<file path="config.mk">
export PLATFORM = asap7
export DESIGN_NAME = axi_burst_master
export DESIGN_NICKNAME = d
export VERILOG_FILES = /design/src/rtl/axi_burst_master.sv
export SDC_FILE = /design/constraint.sdc
export NUM_CORES = 1
export LEC_CHECK = 0
export BUFFER_PORTS_ARGS = -buffer_cell BUFx2_ASAP7_75t_R
export CELL_PAD_IN_SITES_DETAIL_PLACEMENT = 1
export CELL_PAD_IN_SITES_GLOBAL_PLACEMENT = 1
export CORE_ASPECT_RATIO = 0.7
export CORE_MARGIN = 0.5
export CORE_UTILIZATION = 43
export CORNER = TC
export DETAILED_ROUTE_END_ITERATION = 8
export GPL_TIMING_DRIVEN = 0
export PLACE_DENSITY = 0.95
export RECOVER_POWER = 50
export SLEW_MARGIN = 20
export SYNTH_ARGS = -nofsm -noshare
export SYNTH_HDL_FRONTEND = slang
export SYNTH_SLANG_ARGS = --single-unit
</file>
<file path="constraint.sdc">
# times in ps, capacitances in fF
create_clock -name aclk -period 857 [get_ports aclk]
set_clock_uncertainty 10 [all_clocks]
set_input_delay 85.7 -clock aclk [delete_from_list [all_inputs] [get_ports aclk]]
set_output_delay 85.7 -clock aclk [all_outputs]
set_load 0.5 [all_outputs]
</file>
<file path="src/rtl/axi_burst_master.sv">
// Single-outstanding AXI3 INCR burst master: one command becomes one write or read burst.
// Optional watchdog built when AXI_MASTER_TIMEOUT_EN is defined.
module axi_burst_master #(
    parameter int unsigned ADDRESS_WIDTH  = 32,
    parameter int unsigned DATA_WIDTH     = 32,
    parameter int unsigned TIMEOUT_CYCLES = 64
) (
    input  logic                     aclk,
    input  logic                     arst,
    input  logic                     cmd_valid,
    output logic                     cmd_ready,
    input  logic                     cmd_write,
    input  logic [3:0]               cmd_id,
    input  logic [ADDRESS_WIDTH-1:0] cmd_addr,
    input  logic [3:0]               cmd_len,
    input  logic [2:0]               cmd_size,
    input  logic [31:0]              cmd_wdata,
    output logic                     awvalid,
    input  logic                     awready,
    output logic [3:0]               awid,
    output logic [ADDRESS_WIDTH-1:0] awaddr,
    output logic [3:0]               awlen,
    output logic [2:0]               awsize,
    output logic [1:0]               awburst,
    output logic                     wvalid,
    input  logic                     wready,
    output logic [3:0]               wid,
    output logic [31:0]              wdata,
    output logic [3:0]               wstrb,
    output logic                     wlast,
    input  logic                     bvalid,
    output logic                     bready,
    input  logic [3:0]               bid,
    input  logic [1:0]               bresp,
    output logic                     arvalid,
    input  logic                     arready,
    output logic [3:0]               arid,
    output logic [ADDRESS_WIDTH-1:0] araddr,
    output logic [3:0]               arlen,
    output logic [2:0]               arsize,
    output logic [1:0]               arburst,
    input  logic                     rvalid,
    output logic                     rready,
    input  logic [3:0]               rid,
    input  logic [31:0]              rdata,
    input  logic [1:0]               rresp,
    input  logic                     rlast,
    output logic                     rsp_valid,
    output logic [31:0]              rsp_data,
    output logic                     rsp_last,
    output logic                     done,
    output logic [1:0]               done_status
);

    typedef enum logic [2:0] {StIdle, StAw, StW, StB, StAr, StR} state_e;

    state_e                   state_q, state_d;
    logic                     init_q;
    logic [3:0]               id_q;
    logic [ADDRESS_WIDTH-1:0] addr_q;
    logic [3:0]               len_q;
    logic [2:0]               size_q;
    logic [31:0]              seed_q;
    logic [3:0]               beat_q;
    logic [1:0]               status_q;
    logic                     done_q;
    logic [1:0]               done_status_q;
    logic                     rsp_valid_q;
    logic [31:0]              rsp_data_q;
    logic                     rsp_last_q;

    logic       cmd_hs, aw_hs, w_hs, b_hs, ar_hs, r_hs;
    logic       timeout;
    logic [1:0] beat_lo;
    logic [1:0] r_worst, r_next;
    logic       unused_cfg;

    assign unused_cfg = (DATA_WIDTH != 32);

    assign cmd_ready = init_q && (state_q == StIdle) && !done_q;
    assign cmd_hs    = cmd_valid && cmd_ready;
    assign aw_hs     = awvalid && awready;
    assign w_hs      = wvalid && wready;
    assign b_hs      = bvalid && bready;
    assign ar_hs     = arvalid && arready;
    assign r_hs      = rvalid && rready;

    // Only the low two address bits of the current beat matter for byte lanes.
    assign beat_lo = addr_q[1:0] + (beat_q[1:0] << size_q[1:0]);

    assign awvalid = (state_q == StAw);
    assign awid    = awvalid ? id_q : '0;
    assign awaddr  = awvalid ? addr_q : '0;
    assign awlen   = awvalid ? len_q : '0;
    assign awsize  = awvalid ? size_q : '0;
    assign awburst = awvalid ? 2'b01 : 2'b00;

    assign arvalid = (state_q == StAr);
    assign arid    = arvalid ? id_q : '0;
    assign araddr  = arvalid ? addr_q : '0;
    assign arlen   = arvalid ? len_q : '0;
    assign arsize  = arvalid ? size_q : '0;
    assign arburst = arvalid ? 2'b01 : 2'b00;

    assign wvalid = (state_q == StW);
    assign wid    = wvalid ? id_q : '0;
    assign wdata  = wvalid ? (seed_q + {28'b0, beat_q}) : '0;
    assign wlast  = wvalid && (beat_q == len_q);

    always_comb begin
        wstrb = 4'b0000;
        if (wvalid) begin
            case (size_q)
                3'd0:    wstrb = 4'b0001 << beat_lo;
                3'd1:    wstrb = 4'b0011 << {beat_lo[1], 1'b0};
                default: wstrb = 4'b1111;
            endcase
        end
    end

    assign bready = (state_q == StB);
    assign rready = (state_q == StR);

    assign rsp_valid   = rsp_valid_q;
    assign rsp_data    = rsp_data_q;
    assign rsp_last    = rsp_valid_q && rsp_last_q;
    assign done        = done_q;
    assign done_status = done_q ? done_status_q : 2'b00;

    assign r_worst = (rresp > status_q) ? rresp : status_q;
    assign r_next  = ((rid != id_q) || (rlast && (beat_q != len_q))) ? 2'b10 : r_worst;

`ifdef AXI_MASTER_TIMEOUT_EN
    logic [31:0] wdog_q;
    logic        any_hs;

    assign any_hs  = aw_hs || w_hs || b_hs || ar_hs || r_hs;
    assign timeout = (state_q != StIdle) && !any_hs && (wdog_q == TIMEOUT_CYCLES - 1);

    always_ff @(posedge aclk or posedge arst) begin
        if (arst) begin
            wdog_q <= '0;
        end else if ((state_q == StIdle) || any_hs) begin
            wdog_q <= '0;
        end else begin
            wdog_q <= wdog_q + 32'd1;
        end
    end
`else
    logic unused_timeout;
    assign unused_timeout = (TIMEOUT_CYCLES == 0);
    assign timeout        = 1'b0;
`endif

    always_comb begin
        state_d = state_q;
        unique case (state_q)
            StIdle: if (cmd_hs && (cmd_size <= 3'd2)) state_d = cmd_write ? StAw : StAr;
            StAw:   if (aw_hs) state_d = StW;
            StW:    if (w_hs && wlast) state_d = StB;
            StB:    if (b_hs) state_d = StIdle;
            StAr:   if (ar_hs) state_d = StR;
            StR:    if (r_hs && rlast) state_d = StIdle;
            default: state_d = StIdle;
        endcase
        if (timeout) state_d = StIdle;
    end

    always_ff @(posedge aclk or posedge arst) begin
        if (arst) begin
            state_q       <= StIdle;
            init_q        <= 1'b0;
            id_q          <= '0;
            addr_q        <= '0;
            len_q         <= '0;
            size_q        <= '0;
            seed_q        <= '0;
            beat_q        <= '0;
            status_q      <= '0;
            done_q        <= 1'b0;
            done_status_q <= '0;
            rsp_valid_q   <= 1'b0;
            rsp_data_q    <= '0;
            rsp_last_q    <= 1'b0;
        end else begin
            state_q     <= state_d;
            init_q      <= 1'b1;
            done_q      <= 1'b0;
            rsp_valid_q <= 1'b0;
            if (cmd_hs) begin
                id_q     <= cmd_id;
                addr_q   <= cmd_addr;
                len_q    <= cmd_len;
                size_q   <= cmd_size;
                seed_q   <= cmd_wdata;
                beat_q   <= '0;
                status_q <= 2'b00;
                // Illegal size: no bus traffic, just report an error.
                if (cmd_size > 3'd2) begin
                    done_q        <= 1'b1;
                    done_status_q <= 2'b10;
                end
            end
            if (w_hs && !wlast) beat_q <= beat_q + 4'd1;
            if (b_hs) begin
                done_q        <= 1'b1;
                done_status_q <= (bid != id_q) ? 2'b10 : bresp;
            end
            if (r_hs) begin
                rsp_valid_q <= 1'b1;
                rsp_data_q  <= rdata;
                rsp_last_q  <= rlast;
                beat_q      <= beat_q + 4'd1;
                status_q    <= r_next;
                if (rlast) begin
                    done_q        <= 1'b1;
                    done_status_q <= r_next;
                end
            end
            if (timeout) begin
                done_q        <= 1'b1;
                done_status_q <= 2'b11;
            end
        end
    end

endmodule

</file>
==> results.tsv, run 1 <==
stage	metric	value	unit
status	outcome	finished with violations	
status	violations	max-slew violations	
timing	worst_pin_slew	321	ps
timing	min_period	599	ps
critical_path	r2r-end	done_status_q[1]	
detailed_routing	vias_per_cell	6.81	
grt	grt_pass1_vias	8656	
clocking	clk_pin_slew	16	ps
timing	slew_violations	9	
timing	fmax	1670	MHz
grt	grt_max_degree	46	
min_path	hold_path_depth	2	
floorplanning	rows	48	
power	p_leak	0.111	uW
flow_run	max-cap-violations	0	
critical_path	r2r-start	state_q[1]	
floorplanning	coreArea	243	sq um
grt	gr-total-overflow	0	
logic_synthesis	async_flop_share	1.00	
min_path	hp-class	in2reg	
clocking	root_buffer	BUFx4	
final_layout	nFillCells	1921	
place	portBuffers	300	
power	ir_drop	1.90	mV
logic_synthesis	synth_ff_type	DFFASRHQNx1	
power	powerDensity	7930	mW/mm^2
clocking	clockBufferDepth	2	
clocking	cts_setup_buffers	0	
final_layout	postLayoutCellArea	142	sq um
logic_synthesis	yosys.area.top_type	DFFASRHQNx1	
critical_path	path_max_fanout	10	
logic_synthesis	synth_area	107	sq um
final_layout	diodes	0	
detailed_routing	wl_per_cell	2.25	um
final_layout	syn_to_final_growth	33.2	%
logic_synthesis	yosysMostFrequentCell	DFFASRHQNx1	
timing	finalSetupTns	0	ps
final_layout	final_nets	1357	
detailed_routing	dr.first_iter.drc_count	237	
timing	finalHoldViolations	0	
timing	slew_headroom	-0.00423	
detailed_routing	route.detailed.drc	0	
clocking	ctsResizeCount	0	
critical_path	critPathCaptureType	primary output	
timing	fin_crit_sh	0.698	
place	dp_hpwl	2.39	mm
grt	gr-usage-all-layers	0.130	
min_path	hold_path_end	seed_q[10]	
logic_synthesis	synth_top_cells_by_count	DFFASRHQNx1, OA21x2, NOR2x1, NAND2x1, INVx1	
critical_path	critical_path_required	761	ps
logic_synthesis	synth_seq_area_share	0.434	
detailed_routing	vias	9098	
logic_synthesis	ys_seq_elements	122	
final_layout	drive_above_1_share	0.496	
floorplanning	dieArea	281	sq um
floorplanning	io_pins	303	
floorplanning	die_y	14.2	um
clocking	h-tree-depth	4	
detailed_routing	ant_nets	0	
place	gp_congestion	0.612	
logic_synthesis	syn_inst	783	
floorplanning	initial_core_util	0.439	
timing	setup_viol	0	
clocking	clk_latency	84	ps
critical_path	path_class	reg2out	
logic_synthesis	yosysTopAreaCellShare	0.434	
clocking	cts_tree	built	
clocking	hold_buffers	0	
critical_path	cp.arrival	503	ps
critical_path	crit_path_start_kind	register	
detailed_routing	firstDrtPassIters	4	
logic_synthesis	synth_cell_types	38	
logic_synthesis	netlist_top_cells_area	DFFASRHQNx1, OA21x2, NOR2x1, NAND2x1, BUFx2	
detailed_routing	wl	3.00	mm
place	placed_area	137	sq um
timing	rsz0062_at_grt	false	
floorplanning	die_x	19.8	um
critical_path	rr_worst_depth	7	
logic_synthesis	yosysWarnings	1	
critical_path	r2r_slack	511	ps
grt	grt_pass1_wl	4.51	mm
clocking	numCtsBuffers	17	
logic_synthesis	syn_avg_cell_area	0.136	sq um
min_path	min-delay-start	cmd_wdata[10]	
clocking	cts.sinks	122	
[logic make-up (layout without fill, tap and decap cells)]
logic type,count (synthesis),in the layout,share of synthesized area
compound gates,163,163,0.162
xor+xnor,30,30,0.0452
fa+ha+maj,3,3,0.00438
buf+inv,124,457,0.0693
flops,122,122,0.434
other cells,2,125,0.000821
simple gates,339,339,0.284
[power breakdown]
group / leakage (uW) / internal (uW) / switching, uW
combinational: 0.0815 / 315 / 256
clock: 0.00737 / 115 / 69.3
sequential: 0.0225 / 288 / 80.9
total: 0.111 / 718 / 406
[final cells by class]
type | count | area [sq um] | share of cell area
inverter | 62 | 2.71 | 0.0191
tap | 96 | 2.80 | 0.0197
tie | 125 | 5.47 | 0.0385
buffer | 62 | 4.65 | 0.0328
multi-input combinational | 535 | 52.8 | 0.372
clock buffer | 27 | 4.83 | 0.0340
clock inverter | 4 | 0.321 | 0.00226
timing repair buffer | 302 | 22.0 | 0.155
sequential | 122 | 46.2 | 0.326
[metrics by stage]
stage	cells	util	hold slack [ps]	power, uW	setup slack [ps]
finish	1335	0.584	13.6	1120	259
global route	1335	0.584	8.15	1160	240
CTS	1335	0.587	9.29	1130	258
detailed placement	1304	0.566	62.2	942	349
global placement	1302	0.562	61.2	931	317
floorplan	906	-	59.5	770	399
[cells in the final DEF, fill, tap and decap left out, drive strengths merged]
cell	n
AO221	3
NOR2	101
OA33	1
AND2	19
OAI21	11
NAND2	97
AO21	17
AOI221	1
XNOR2	11
TIELO	2
AO222	1
FA	1
OR2	44
TIEHI	123
OA21	115
OR3	20
BUF	391
AO22	2
OA211	3
DFFASRHQN	122
OR5	3
XOR2	19
INV	66
AOI21	7
AO211	1
AND3	30
AO32	1
AND5	1
MAJ	2
AND4	7
OR4	16
NOR3	1
[layer usage]
metal | global-route usage | vias up | routed length, um
M2 | 0.295 | 4933 | 1100
M6 | 0 | 0 | 0
M7 | 0 | - | 0
M4 | 0.0639 | 185 | 409
M5 | 0.0367 | 0 | 143
M3 | 0.246 | 690 | 1350
M1 | - | 3290 | -
[registers in the layout, indices dropped and copies added, names as in the netlist]
signal and flops:
addr_q 32, seed_q 32, init_q 1, size_q 3
done 1, state_q 3, rsp_valid 1, done_status_q 2
rsp_last_q 1, rsp_data 32, status_q 2, len_q 4
beat_q 4, id_q 4
[worst max-delay path, stage by stage, from the launching register on]
cell	delay, ps
DFFASRHQNx1	71
BUFx2	43
NOR2x1	21
FAx1	30
MAJx2	39
AO21x1	25
BUFx3	28
OR3x2	41
OR5x1	56
NAND2x1	15
AND3x1	28
BUFx2	19
[worst max-delay path by stage]
stage                   start        end  slack, ps  depth (start not counted)
floorplan           beat_q[0]  wdata[26]        399                          9
global placement         arst  seed_q[8]        317                          2
detailed placement  beat_q[0]  wdata[29]        349                         11
CTS                 beat_q[0]  wdata[29]        258                         11
global route        beat_q[0]  wdata[29]        240                         11
finish              beat_q[0]  wdata[29]        259                         11
Note: power is estimated with default switching activity, not from simulation.
==> run 2, diff against run 1 <==
--- a/config.mk
+++ b/config.mk
@@ -10,11 +10,11 @@
 export CELL_PAD_IN_SITES_GLOBAL_PLACEMENT = 1
 export CORE_ASPECT_RATIO = 0.7
 export CORE_MARGIN = 0.5
-export CORE_UTILIZATION = 43
+export CORE_UTILIZATION = 36
 export CORNER = TC
 export DETAILED_ROUTE_END_ITERATION = 8
 export GPL_TIMING_DRIVEN = 0
-export PLACE_DENSITY = 0.95
+export PLACE_DENSITY = 0.85
 export RECOVER_POWER = 50
 export SLEW_MARGIN = 20
 export SYNTH_ARGS = -nofsm -noshare
==> constraint.sdc (replaced) <==
# times in ps, capacitances in fF
create_clock -name aclk -period 510 [get_ports aclk]
set_clock_uncertainty 10 [all_clocks]
set_input_delay 51 -clock aclk [delete_from_list [all_inputs] [get_ports aclk]]
set_output_delay 51 -clock aclk [all_outputs]
set_load 0.5 [all_outputs]
==> results.tsv, run 2 (synthesis results as in run 1) <==
stage	metric	value	unit	change
status	outcome	finished with violations		unchanged
status	violations	negative setup slack		was max-slew violations
final_layout	postLayoutCellArea	158	sq um	was 142 sq um
final_layout	drive_above_1_share	0.568		was 0.496
flow_run	max-cap-violations	0		unchanged
grt	grt_pass1_vias	10000		was 8,656
final_layout	syn_to_final_growth	48.2	%	was 33.2%
place	gp_congestion	0.615		was 0.612
timing	setup_ws	-5.14	ps	was 259 ps
clocking	root_buffer	BUFx4		unchanged
timing	slew_headroom	0.262		was -0.00423
timing	worst_pin_slew	236	ps	was 321 ps
final_layout	final_nets	1560		was 1,357
detailed_routing	route.m3.wl	1.66	mm	was 1.35 mm
critical_path	cp.arrival	454	ps	was 503 ps
power	p_leak	0.128	uW	was 0.111 uW
min_path	hp-class	in2reg		unchanged
timing	min_period	515	ps	
detailed_routing	route.detailed.drc	0		unchanged
final_layout	diodes	0		unchanged
floorplanning	dieArea	332	sq um	was 281 sq um
clocking	h-tree-depth	4		unchanged
floorplanning	die_y	15.4	um	was 14.2 um
floorplanning	io_pins	303		unchanged
place	place_ws	33.4	ps	was 349 ps
critical_path	path_class	reg2out		unchanged
place	placed_area	138	sq um	was 137 sq um
place	place_inst	1315		was 1,304
floorplanning	die_x	21.6	um	was 19.8 um
timing	finalHoldViolations	0		unchanged
final_layout	final_core_util	0.539		was 0.584
place	portBuffers	300		unchanged
detailed_routing	m2_length	1.34	mm	was 1.10 mm
detailed_routing	firstDrtPassIters	4		unchanged
final_layout	mostFrequentLayoutCells	BUFx2, TIEHIx1, DFFASRHQNx1		unchanged
clocking	numCtsBuffers	17		unchanged
detailed_routing	highest-signal-layer	M5		unchanged
detailed_routing	vias	10100		was 9,098
detailed_routing	wl	3.49	mm	was 3.00 mm
floorplanning	rows	53		was 48
detailed_routing	m4_length	343	um	was 409 um
critical_path	worstSetupStartpoint	beat_q[0]		unchanged
timing	rsz0062_at_grt	true		was false
timing	setup_viol	4		was 0
final_layout	final_cells	1549		was 1,335
clocking	cts.sinks	122		unchanged
detailed_routing	ant_nets	0		unchanged
power	ir_drop	2.60	mV	was 1.90 mV
timing	fmax	1940	MHz	
critical_path	critical_path_required	449	ps	was 761 ps
floorplanning	coreArea	293	sq um	was 243 sq um
final_layout	final_common_cell	BUFx2		unchanged
final_layout	nFillCells	2214		was 1,921
clocking	clk_latency	85	ps	was 84 ps
power	powerDensity	12400	mW/mm^2	was 7930 mW/mm^2
grt	grt_pass1_wl	5.34	mm	was 4.51 mm
detailed_routing	dr.first_iter.drc_count	146		was 237
detailed_routing	vias_per_cell	6.52		was 6.81
critical_path	crit_path_start_kind	register		unchanged
clocking	cts_tree	built		unchanged
critical_path	r2r-start	state_q[1]		unchanged
min_path	min-delay-start	rvalid		was cmd_wdata[10]
clocking	clockBufferDepth	2		unchanged
critical_path	critPathCaptureType	primary output		unchanged
detailed_routing	wl_per_cell	2.25	um	about the same
timing	fin_crit_sh	1.01		
grt	gr-total-overflow	0		unchanged
clocking	clk_pin_slew	14	ps	was 16 ps
grt	gr-usage-all-layers	0.128		was 0.130
timing	slew_violations	0		was 9
place	dp_hpwl	2.38	mm	was 2.39 mm
critical_path	path_max_fanout	3		was 10
floorplanning	initial_core_util	0.364		was 0.439
grt	grt_max_degree	47		was 46
-- run 2: critical path: stages, from the launching register on --
cell and delay, ps:
DFFASRHQNx1 68, BUFx6f 26, NOR2x2 13, FAx1 30, MAJx2 37, AO21x1 27
OR4x1 47, BUFx3 24, OR4x1 38, NAND2x1 14, AND3x2 29, BUFx3 16
-- run 2: power breakdown --
group,switching (uW),internal (uW)
clock,124,196
combinational,452,568
sequential,138,484
total,714,1250
-- run 2: per-stage QoR --
step	total power [uW]	hold slack, ps	setup TNS, ps
floorplan	1290	48.9	0
global placement	1570	61.7	-19.7
detailed placement	1580	47.4	0
CTS	1950	4.29	-50.2
global route	2030	3.03	-135
finish	1960	7.06	-13.0
-- run 2: area by class of cell --
class / count / area (sq um) / share of cell area
Inverter: 62 / 2.74 / 0.0174
Tap cell: 106 / 3.09 / 0.0196
Multi-Input combinational cell: 535 / 53.0 / 0.336
Buffer: 62 / 4.80 / 0.0304
Sequential cell: 122 / 46.2 / 0.293
Tie cell: 125 / 5.47 / 0.0346
Clock inverter: 7 / 0.627 / 0.00397
Clock buffer: 25 / 4.75 / 0.0301
Timing Repair Buffer: 505 / 37.1 / 0.235
-- run 2: worst paths after layout --
path	slack (ps)	cells after the start	endpoint
setup / recovery	-5	11	wdata[25]
hold / removal	7	4	state_q[0]
setup reg to reg	158	7	addr_q[0]
hold reg to reg	62	2	rsp_data[0]
max in group asynchronous	270	6	rsp_data[0]
min in group asynchronous	19	5	addr_q[10]
-- run 2: layer usage --
metal  up-vias  GRT usage
M1        3697          -
M7           -          0
M3         671      0.255
M5           0     0.0365
M6           0          0
M2        5530      0.289
M4         195     0.0487
-- run 2: repair_timing --
item | in CTS | in global routing
resized for setup | 11 | 6
endpoints found under the setup margin | 15 | 13
hold buffers | 192 | 0
hold endpoints to repair | 197 | 0
pin swaps | 14 | 19
setup buffers | 9 | 1
==> run 3, diff against run 2 <==
--- a/config.mk
+++ b/config.mk
@@ -16,6 +16,7 @@
 export GPL_TIMING_DRIVEN = 0
 export PLACE_DENSITY = 0.85
 export RECOVER_POWER = 50
+export SETUP_SLACK_MARGIN = 2.0
 export SLEW_MARGIN = 20
 export SYNTH_ARGS = -nofsm -noshare
 export SYNTH_HDL_FRONTEND = slang
==> results.tsv, run 3 (synthesis results as in run 1) <==
stage	metric	value	unit	change
clocking	clk_pin_slew	14	ps	about the same
timing	rsz0062_at_grt	true		unchanged
clocking	h-tree-depth	4		unchanged
detailed_routing	route.m3.wl	1.66	mm	about the same
status	outcome	finished with violations		unchanged
clocking	numCtsBuffers	17		unchanged
detailed_routing	m4_length	343	um	unchanged
final_layout	diodes	0		unchanged
detailed_routing	route.detailed.drc	0		unchanged
power	internal_power	1250	uW	about the same
critical_path	rr_worst_depth	7		unchanged
floorplanning	initial_core_util	0.364		unchanged
critical_path	r2r-end	addr_q[0]		unchanged
grt	grt_pass1_wl	5.34	mm	unchanged
grt	grt_max_degree	47		unchanged
detailed_routing	vias	10100		about the same
timing	worst_pin_slew	235	ps	was 236 ps
final_layout	syn_to_final_growth	48.2	%	unchanged
min_path	hold_path_end	state_q[0]		unchanged
detailed_routing	vias_per_cell	6.52		about the same
clocking	clk_latency	85	ps	about the same
final_layout	drive_above_1_share	0.568		unchanged
critical_path	crit_path_start_kind	register		unchanged
detailed_routing	dr.first_iter.drc_count	151		was 146
timing	finalHoldViolations	0		unchanged
timing	setup_ws	-5.92	ps	was -5.14 ps
power	seq_power_share	0.317		about the same
clocking	cts_tree	built		unchanged
power	ir_drop	2.60	mV	about the same
final_layout	final_nets	1560		unchanged
timing	setup_viol	5		was 4
final_layout	mostFrequentLayoutCells	BUFx2, TIEHIx1, DFFASRHQNx1		unchanged
critical_path	r2r-start	state_q[1]		unchanged
critical_path	slowest_stage	DFFASRHQNx1		unchanged
timing	fin_crit_sh	1.01		about the same
floorplanning	io_pins	303		unchanged
critical_path	critical_path_required	449	ps	about the same
power	powerDensity	12400	mW/mm^2	about the same
clocking	cts.sinks	122		unchanged
power	p_leak	0.128	uW	unchanged
critical_path	critPathBufInv	3		unchanged
detailed_routing	wl_per_cell	2.25	um	about the same
critical_path	cp_num_cells	11		unchanged
power	clock_power_share	0.163		about the same
flow_run	max-cap-violations	0		unchanged
timing	fmax	1940	MHz	about the same
critical_path	cp.arrival	455	ps	was 454 ps
detailed_routing	highest-signal-layer	M5		unchanged
final_layout	final_core_util	0.539		unchanged
place	place_inst	1315		unchanged
floorplanning	die_y	15.4	um	unchanged
min_path	hold_path_depth	4		unchanged
final_layout	final_cells	1549		unchanged
min_path	min-delay-start	rvalid		unchanged
detailed_routing	ant_nets	0		unchanged
grt	gr-usage-all-layers	0.128		unchanged
critical_path	critPathCaptureType	primary output		unchanged
critical_path	crit_chain	BUFx6f -> NOR2x2 -> FAx1 -> MAJx2 -> AO21x1 -> OR4x1 -> BUFx3 -> OR4x1 -> NAND2x1 -> AND3x2 -> BUFx3		unchanged
final_layout	final_common_cell	BUFx2		unchanged
power	p_comb_frac	0.520		about the same
floorplanning	die_x	21.6	um	unchanged
detailed_routing	m2_length	1.34	mm	about the same
critical_path	r2r_slack	158	ps	about the same
grt	gr-total-overflow	0		unchanged
min_path	hp-class	in2reg		unchanged
floorplanning	coreArea	293	sq um	unchanged
power	p_switching	714	uW	about the same
timing	slew_headroom	0.267		was 0.262
place	place_ws	33.4	ps	unchanged
timing	slew_violations	0		unchanged
place	portBuffers	300		unchanged
power	p_sw_frac	0.364		about the same
timing	fin_hold_ws	7.06	ps	about the same
timing	min_period	516	ps	was 515 ps
grt	grt_pass1_vias	10000		unchanged
status	violations	negative setup slack		unchanged
critical_path	max_stage_delay	68	ps	about the same
critical_path	path_class	reg2out		unchanged
clocking	root_buffer	BUFx4		unchanged
place	dp_hpwl	2.38	mm	unchanged
detailed_routing	wl	3.49	mm	about the same
critical_path	path_max_fanout	3		unchanged
timing	finalSetupTns	-13.7	ps	was -13.0 ps
floorplanning	rows	53		unchanged
critical_path	cp_top_family	simple AND/OR/NAND/NOR gates		unchanged
clocking	clockBufferDepth	2		unchanged
place	gp_congestion	0.615		unchanged
detailed_routing	firstDrtPassIters	4		unchanged
floorplanning	dieArea	332	sq um	unchanged
-- run 3: cell counts in the layout (fill, tap and decap cells not counted) --
Identical to the previous run, type by type.
-- run 3: power groups by stage --
stage               Combinational (uW)  Clock [uW]  Sequential [uW]
CTS                               1010         324              618
global placement                   945           0              624
floorplan                          693           0              601
finish                            1020         320              622
detailed placement                 960           0              622
global route                      1070         333              630
-- run 3: how the worst max path moves through the flow --
| stage | end | startpoint | slack [ps] |
|---|---|---|---|
| after floorplan | wdata[26] | beat_q[0] | 87 |
| after global placement | rsp_data[1] | arst | -1 |
| after detailed placement | wdata[29] | beat_q[0] | 33 |
| after CTS | wdata[29] | beat_q[0] | -12 |
| after global routing | wdata[29] | beat_q[0] | -21 |
| final | wdata[25] | beat_q[0] | -6 |
-- run 3: area by class of cell --
cell class / count / area, sq um
Fill cell: 2214 / 135
Clock buffer: 25 / 4.75
Clock inverter: 7 / 0.627
Inverter: 62 / 2.74
Multi-Input combinational cell: 535 / 53.0
Tap cell: 106 / 3.09
Timing Repair Buffer: 505 / 37.1
Tie cell: 125 / 5.47
Sequential cell: 122 / 46.2
Buffer: 62 / 4.80
-- run 3: metal layers --
layer,vias up,GRT usage
M1,3697,-
M2,5547,0.289
M3,668,0.255
M4,195,0.0487
M5,0,0.0365
M6,0,0
M7,-,0
-- run 3: what timing repair did --
item,4_1_cts,5_1_grt
pin swaps,14,19
setup buffers,9,1
resized for setup,11,6
endpoints found under the setup margin,15,13
hold buffers,192,0
hold endpoints to repair,197,0
-- run 3: per-stage QoR --
stage               total power, uW  area (sq um)
CTS                            1950           159
global placement               1570           137
global route                   2030           158
detailed placement             1580           138
finish                         1960           158
floorplan                      1290           112
-- run 3: worst register-to-register path: stages, from the launching register on --
cell and delay, ps:
DFFASRHQNx1 55, BUFx2 33, AND5x1 44, NAND2x1 49, BUFx2 52, BUFx2 47, OA21x2 31, BUFx2 17
